[config.mk]
export PLATFORM = asap7
export DESIGN_NAME = mem_arbiter
export DESIGN_NICKNAME = d
export VERILOG_FILES = /design/src/rtl/cpu_types_pkg.sv /design/src/rtl/mem_arb_streak.sv /design/src/rtl/mem_arbiter.sv
export SDC_FILE = /design/constraint.sdc
export NUM_CORES = 1
export LEC_CHECK = 0
export ABC_CLOCK_PERIOD_IN_PS = 430
export BUFFER_PORTS_ARGS = -buffer_cell BUFx4_ASAP7_75t_R
export CAP_MARGIN = 10
export CORE_ASPECT_RATIO = 0.75
export CORE_UTILIZATION = 45
export CORNER = BC
export CTS_BUF_LIST = BUFx2_ASAP7_75t_R BUFx4_ASAP7_75t_R BUFx8_ASAP7_75t_R
export CTS_CLUSTER_DIAMETER = 25
export DETAILED_ROUTE_END_ITERATION = 8
export GPL_TIMING_DRIVEN = 0
export PLACE_DENSITY = 0.74
export SLEW_MARGIN = 20
export SYNTH_ARGS = -nofsm -noshare
export SYNTH_HDL_FRONTEND = slang
export SYNTH_SLANG_ARGS = --single-unit
export TNS_END_PERCENT = 5
[constraint.sdc]
# times in ps, capacitances in fF
create_clock -name CLK -period 430 [get_ports CLK]
set_input_delay 21.5 -clock CLK [delete_from_list [all_inputs] [get_ports CLK]]
set_output_delay 21.5 -clock CLK [all_outputs]
set_load 0.5 [all_outputs]
[src/rtl/cpu_types_pkg.sv]
// Shared CPU types: the machine word and the memory-arbiter FSM state.
// Imported by mem_arbiter and mem_arb_streak.
package cpu_types_pkg;

    typedef logic [31:0] word_t;

    typedef enum logic [1:0] {
        IDLE,
        IACC,
        DACC,
        RESP
    } arb_state_t;

    localparam int unsigned STREAK_W = 8;

endpackage

[src/rtl/mem_arb_streak.sv]
// Saturating count of back-to-back data grants taken while a fetch waits.
// force_instr tells the arbiter to serve the fetch next.
module mem_arb_streak
    import cpu_types_pkg::*;
#(
    parameter int unsigned MAX_DSTREAK = 4
) (
    input  logic CLK,
    input  logic nRST,
    input  logic inc,
    input  logic clr,
    output logic force_instr
);

    localparam logic [STREAK_W-1:0] MaxCnt = STREAK_W'(MAX_DSTREAK);

    logic [STREAK_W-1:0] count_q, count_d;

    always_comb begin
        count_d = count_q;
        if (clr) begin
            count_d = '0;
        end else if (inc && (count_q != {STREAK_W{1'b1}})) begin
            count_d = count_q + 1'b1;
        end
    end

    always_ff @(posedge CLK or negedge nRST) begin
        if (!nRST) begin
            count_q <= '0;
        end else begin
            count_q <= count_d;
        end
    end

    assign force_instr = (count_q == MaxCnt);

endmodule

[src/rtl/mem_arbiter.sv]
// Single-port RAM arbiter between instruction fetch and data access.
// Define MEM_ARB_STARVE_GUARD_EN to bound data streaks that starve a waiting fetch.
module mem_arbiter
    import cpu_types_pkg::*;
#(
    parameter int unsigned MAX_DSTREAK = 4
) (
    input  logic        CLK,
    input  logic        nRST,
    input  logic        iREN,
    input  logic [31:0] iaddr,
    input  logic        dREN,
    input  logic        dWEN,
    input  logic [31:0] daddr,
    input  logic [31:0] dstore,
    output logic        ihit,
    output logic [31:0] iload,
    output logic        dhit,
    output logic [31:0] dload,
    output logic        ramREN,
    output logic        ramWEN,
    output logic [31:0] ramaddr,
    output logic [31:0] ramstore,
    input  logic [31:0] ramload,
    input  logic        ram_ready
);

    arb_state_t state_q, state_d;
    word_t      addr_q, addr_d;
    word_t      store_q, store_d;
    word_t      iload_q, iload_d;
    word_t      dload_q, dload_d;
    logic       ren_q, ren_d;
    logic       wen_q, wen_d;
    logic       ihit_q, ihit_d;
    logic       dhit_q, dhit_d;
    logic       d_req;
    logic       force_instr;
    logic       streak_inc;
    logic       streak_clr;

    assign d_req = dREN | dWEN;

`ifdef MEM_ARB_STARVE_GUARD_EN
    mem_arb_streak #(
        .MAX_DSTREAK (MAX_DSTREAK)
    ) u_streak (
        .CLK         (CLK),
        .nRST        (nRST),
        .inc         (streak_inc),
        .clr         (streak_clr),
        .force_instr (force_instr)
    );
`else
    logic unused_streak;
    assign unused_streak = ^{MAX_DSTREAK, streak_inc, streak_clr};
    assign force_instr   = 1'b0;
`endif

    always_comb begin
        state_d = state_q;
        addr_d  = addr_q;
        store_d = store_q;
        iload_d = iload_q;
        dload_d = dload_q;
        ren_d   = ren_q;
        wen_d   = wen_q;
        ihit_d  = 1'b0;
        dhit_d  = 1'b0;

        case (state_q)
            IDLE: begin
                if (d_req && !(force_instr && iREN)) begin
                    state_d = DACC;
                    addr_d  = daddr;
                    store_d = dstore;
                    wen_d   = dWEN;
                    ren_d   = ~dWEN;
                end else if (iREN) begin
                    state_d = IACC;
                    addr_d  = iaddr;
                    ren_d   = 1'b1;
                    wen_d   = 1'b0;
                end
            end
            IACC: begin
                if (ram_ready) begin
                    iload_d = ramload;
                    ihit_d  = 1'b1;
                    ren_d   = 1'b0;
                    state_d = RESP;
                end else if (!iREN) begin
                    ren_d   = 1'b0;
                    state_d = IDLE;
                end
            end
            DACC: begin
                if (ram_ready) begin
                    // Only reads update dload; a write leaves the last read data intact.
                    if (ren_q) begin
                        dload_d = ramload;
                    end
                    dhit_d  = 1'b1;
                    ren_d   = 1'b0;
                    wen_d   = 1'b0;
                    state_d = RESP;
                end else if (!d_req) begin
                    ren_d   = 1'b0;
                    wen_d   = 1'b0;
                    state_d = IDLE;
                end
            end
            RESP: begin
                state_d = IDLE;
            end
            default: begin
                state_d = IDLE;
                ren_d   = 1'b0;
                wen_d   = 1'b0;
            end
        endcase
    end

    assign streak_inc = (state_q == IDLE) && (state_d == DACC) && iREN;
    assign streak_clr = (state_q == IDLE) && ((state_d == IACC) || !iREN);

    always_ff @(posedge CLK or negedge nRST) begin
        if (!nRST) begin
            state_q <= IDLE;
            addr_q  <= '0;
            store_q <= '0;
            iload_q <= '0;
            dload_q <= '0;
            ren_q   <= 1'b0;
            wen_q   <= 1'b0;
            ihit_q  <= 1'b0;
            dhit_q  <= 1'b0;
        end else begin
            state_q <= state_d;
            addr_q  <= addr_d;
            store_q <= store_d;
            iload_q <= iload_d;
            dload_q <= dload_d;
            ren_q   <= ren_d;
            wen_q   <= wen_d;
            ihit_q  <= ihit_d;
            dhit_q  <= dhit_d;
        end
    end

    assign ihit     = ihit_q;
    assign dhit     = dhit_q;
    assign iload    = iload_q;
    assign dload    = dload_q;
    assign ramREN   = ren_q;
    assign ramWEN   = wen_q;
    assign ramaddr  = addr_q;
    assign ramstore = store_q;

endmodule
==> results.yml <==
run_status:
  run_status: "completed"
sta:
  tightestPinTransition_ps: 101
  fin_crit_sh: 0.433
  fin_tns_setup_ps: 0
  max-slew-margin-rel: 0.684
  slew_viol_final: 0
  hold_ws_ps: 4.23
  min_period_ps: 186
  hold_viol: 0
  finalSetupViolations: 0
  rsz0062_at_grt: "false"
  fin_skew_ps: 3.35
  fmax_mhz: 5370
worst_hold_path:
  hold_class: "in -> reg"
  whs_path_depth: 4
setup_path:
  worst-endpoint-arrival_ps: 229
  cp.required_ps: 472
  crit_path_max_fanout: 10
  path_class: "reg -> reg"
  start_kind: "flip-flop"
  reg2reg_depth: 6
  crit_path_end_kind: "flip-flop"
drt:
  drc: 0
  via_per_inst: 5.83
  drt-initial-drc-count: 188
  wl_mm: 2.39
  wire_per_inst_um: 1.78
  num_vias: 7830
  postRouteAntennaNets: 0
  first_pass_iters: 4
logic_synthesis:
  synth_cell_type_count: 24
  seq_area_frac_synth: 0.545
  syn_area_per_cell_sq_um: 0.143
  synth-seq-cells: 134
  yosys_warnings: 1
  synthCells: 654
  syn_area_sq_um: 93.3
floorplanning:
  ios: 266
  initial_utilization: 0.463
  dieArea_sq_um: 269
  die_w_um: 18.6
  core_sq_um: 201
  die_h_um: 14.5
  row_count: 45
global_routing:
  overflow: 0
  grtUsageTotal: 0.108
  grt_max_degree: 135
  grt_pass1_vias: 7566
  grt_pass1_wl_mm: 3.76
clock_tree:
  post_cts_resized: 0
  cts_root_buffer: "BUFx4"
  cts_tree: "built"
  clock_latency_ps: 57
  clkSinkCount: 134
  cts_buffer_depth: 2
  cts_made_buffers: 17
  clk_pin_slew_ps: 16
  ctsHtreeMaxLevel: 4
finish:
  antenna_cells: 0
  final_cell_mix: "BUFx4, BUFx2, INVx1"
  drive_gt1_frac: 0.503
  area_growth_pct: 56.5
  final_common_cell: "BUFx4"
  num-nets-final: 1373
power_and_ir_drop:
  p_per_area_nw_per_um2: 18700
  power_leakage_nw: 78.2
  ir_worst_vdd_mv: 8.56
place:
  hpwl_mm: 1.69
  portBuffers: 265
  gp_congestion: 0.546
flow_run:
  cap_viol_max_count: 0
[worst max-delay path, stage by stage (launching register included)]
cell         delay (ps)
DFFASRHQNx1          60
INVx3                12
OR4x1                30
BUFx6f               20
BUFx12f              18
NAND2x1               9
OA21x2               16
[power by group]
group	internal [mW]	leakage [nW]	switching (mW)
logic	0.878	58.8	0.485
registers	0.820	15.9	0.148
clock network	0.200	3.49	0.201
total	1.90	78.2	0.833
[timing repair]
item / 4_1_cts / 5_1_grt
hold buffers: 163 / 3
hold endpoints to repair: 132 / 29
setup buffers: 0 / 0
[sequential cells by signal, summed over array words and instances, names as in the netlist]
signal and cells:
ramaddr 32, dhit 1, ramWEN 1, ramstore 32, dload 32, ihit 1
ramREN 1, iload 32, state_q 2
[metal layers]
metal | wire length (um) | GRT usage | vias to the layer above
M7 | 0 | 0 | -
M6 | 0 | 0 | 0
M5 | 108 | 0.0339 | 0
M4 | 383 | 0.0640 | 135
M3 | 1030 | 0.189 | 615
M2 | 864 | 0.252 | 4032
M1 | - | - | 3048
[worst paths after layout]
check	start	to	slack (ps)
max	state_q[0]	dload[10]	244
min	ramload[29]	iload[29]	4
max reg2reg	state_q[0]	dload[10]	244
min reg2reg	ramWEN	ramWEN	39
max in group asynchronous	nRST	iload[4]	377
min in group asynchronous	nRST	iload[31]	5
[synth_stat cells (all sizes together)]
cell type  number  area [sq um]
BUF            38          4.69
NOR2           64          5.60
NAND2          34          2.97
AND2           35          3.18
AO21          132          11.8
OR3             2         0.175
OA21           66          6.74
OAI21           1         0.117
TIEHI           1        0.0437
OA22            1         0.146
AND3            2         0.175
OR2             2         0.175
OR4             2         0.204
INV           137          6.02
DFFASRHQN     134          50.8
AOI211          1         0.175
OA211           2         0.233
[kinds of logic (layout without fill, tap and decap cells)]
kind of cell,Yosys count,count (layout),synth area share
simple gates,141,141,0.134
compound gates,203,203,0.206
buf+inv,175,640,0.115
other cells,1,134,0.000469
flops,134,134,0.545
[area by class of cell]
type / count / area, sq um
Fill cell: 1053 / 55.5
Sequential cell: 134 / 50.8
Timing Repair Buffer: 433 / 39.8
Multi-Input combinational cell: 344 / 31.7
Inverter: 137 / 6.02
Tie cell: 134 / 5.86
Buffer: 38 / 4.69
Clock buffer: 19 / 3.05
Tap cell: 90 / 2.62
Clock inverter: 13 / 1.39
[per-stage QoR]
stage          setup WS, ps  power (mW)  instances  instance area (sq um)  utilization
2_1_floorplan           261        1.75        787                   99.1            -
3_3_place_gp            250        2.30       1142                    129        0.639
3_5_place_dp            250        2.31       1142                    129        0.639
4_1_cts                 247        2.74       1337                    145        0.720
5_1_grt                 238        2.83       1342                    146        0.725
6_report                244        2.73       1342                    146        0.725
No activity file was read; power rests on OpenSTA's default activity.
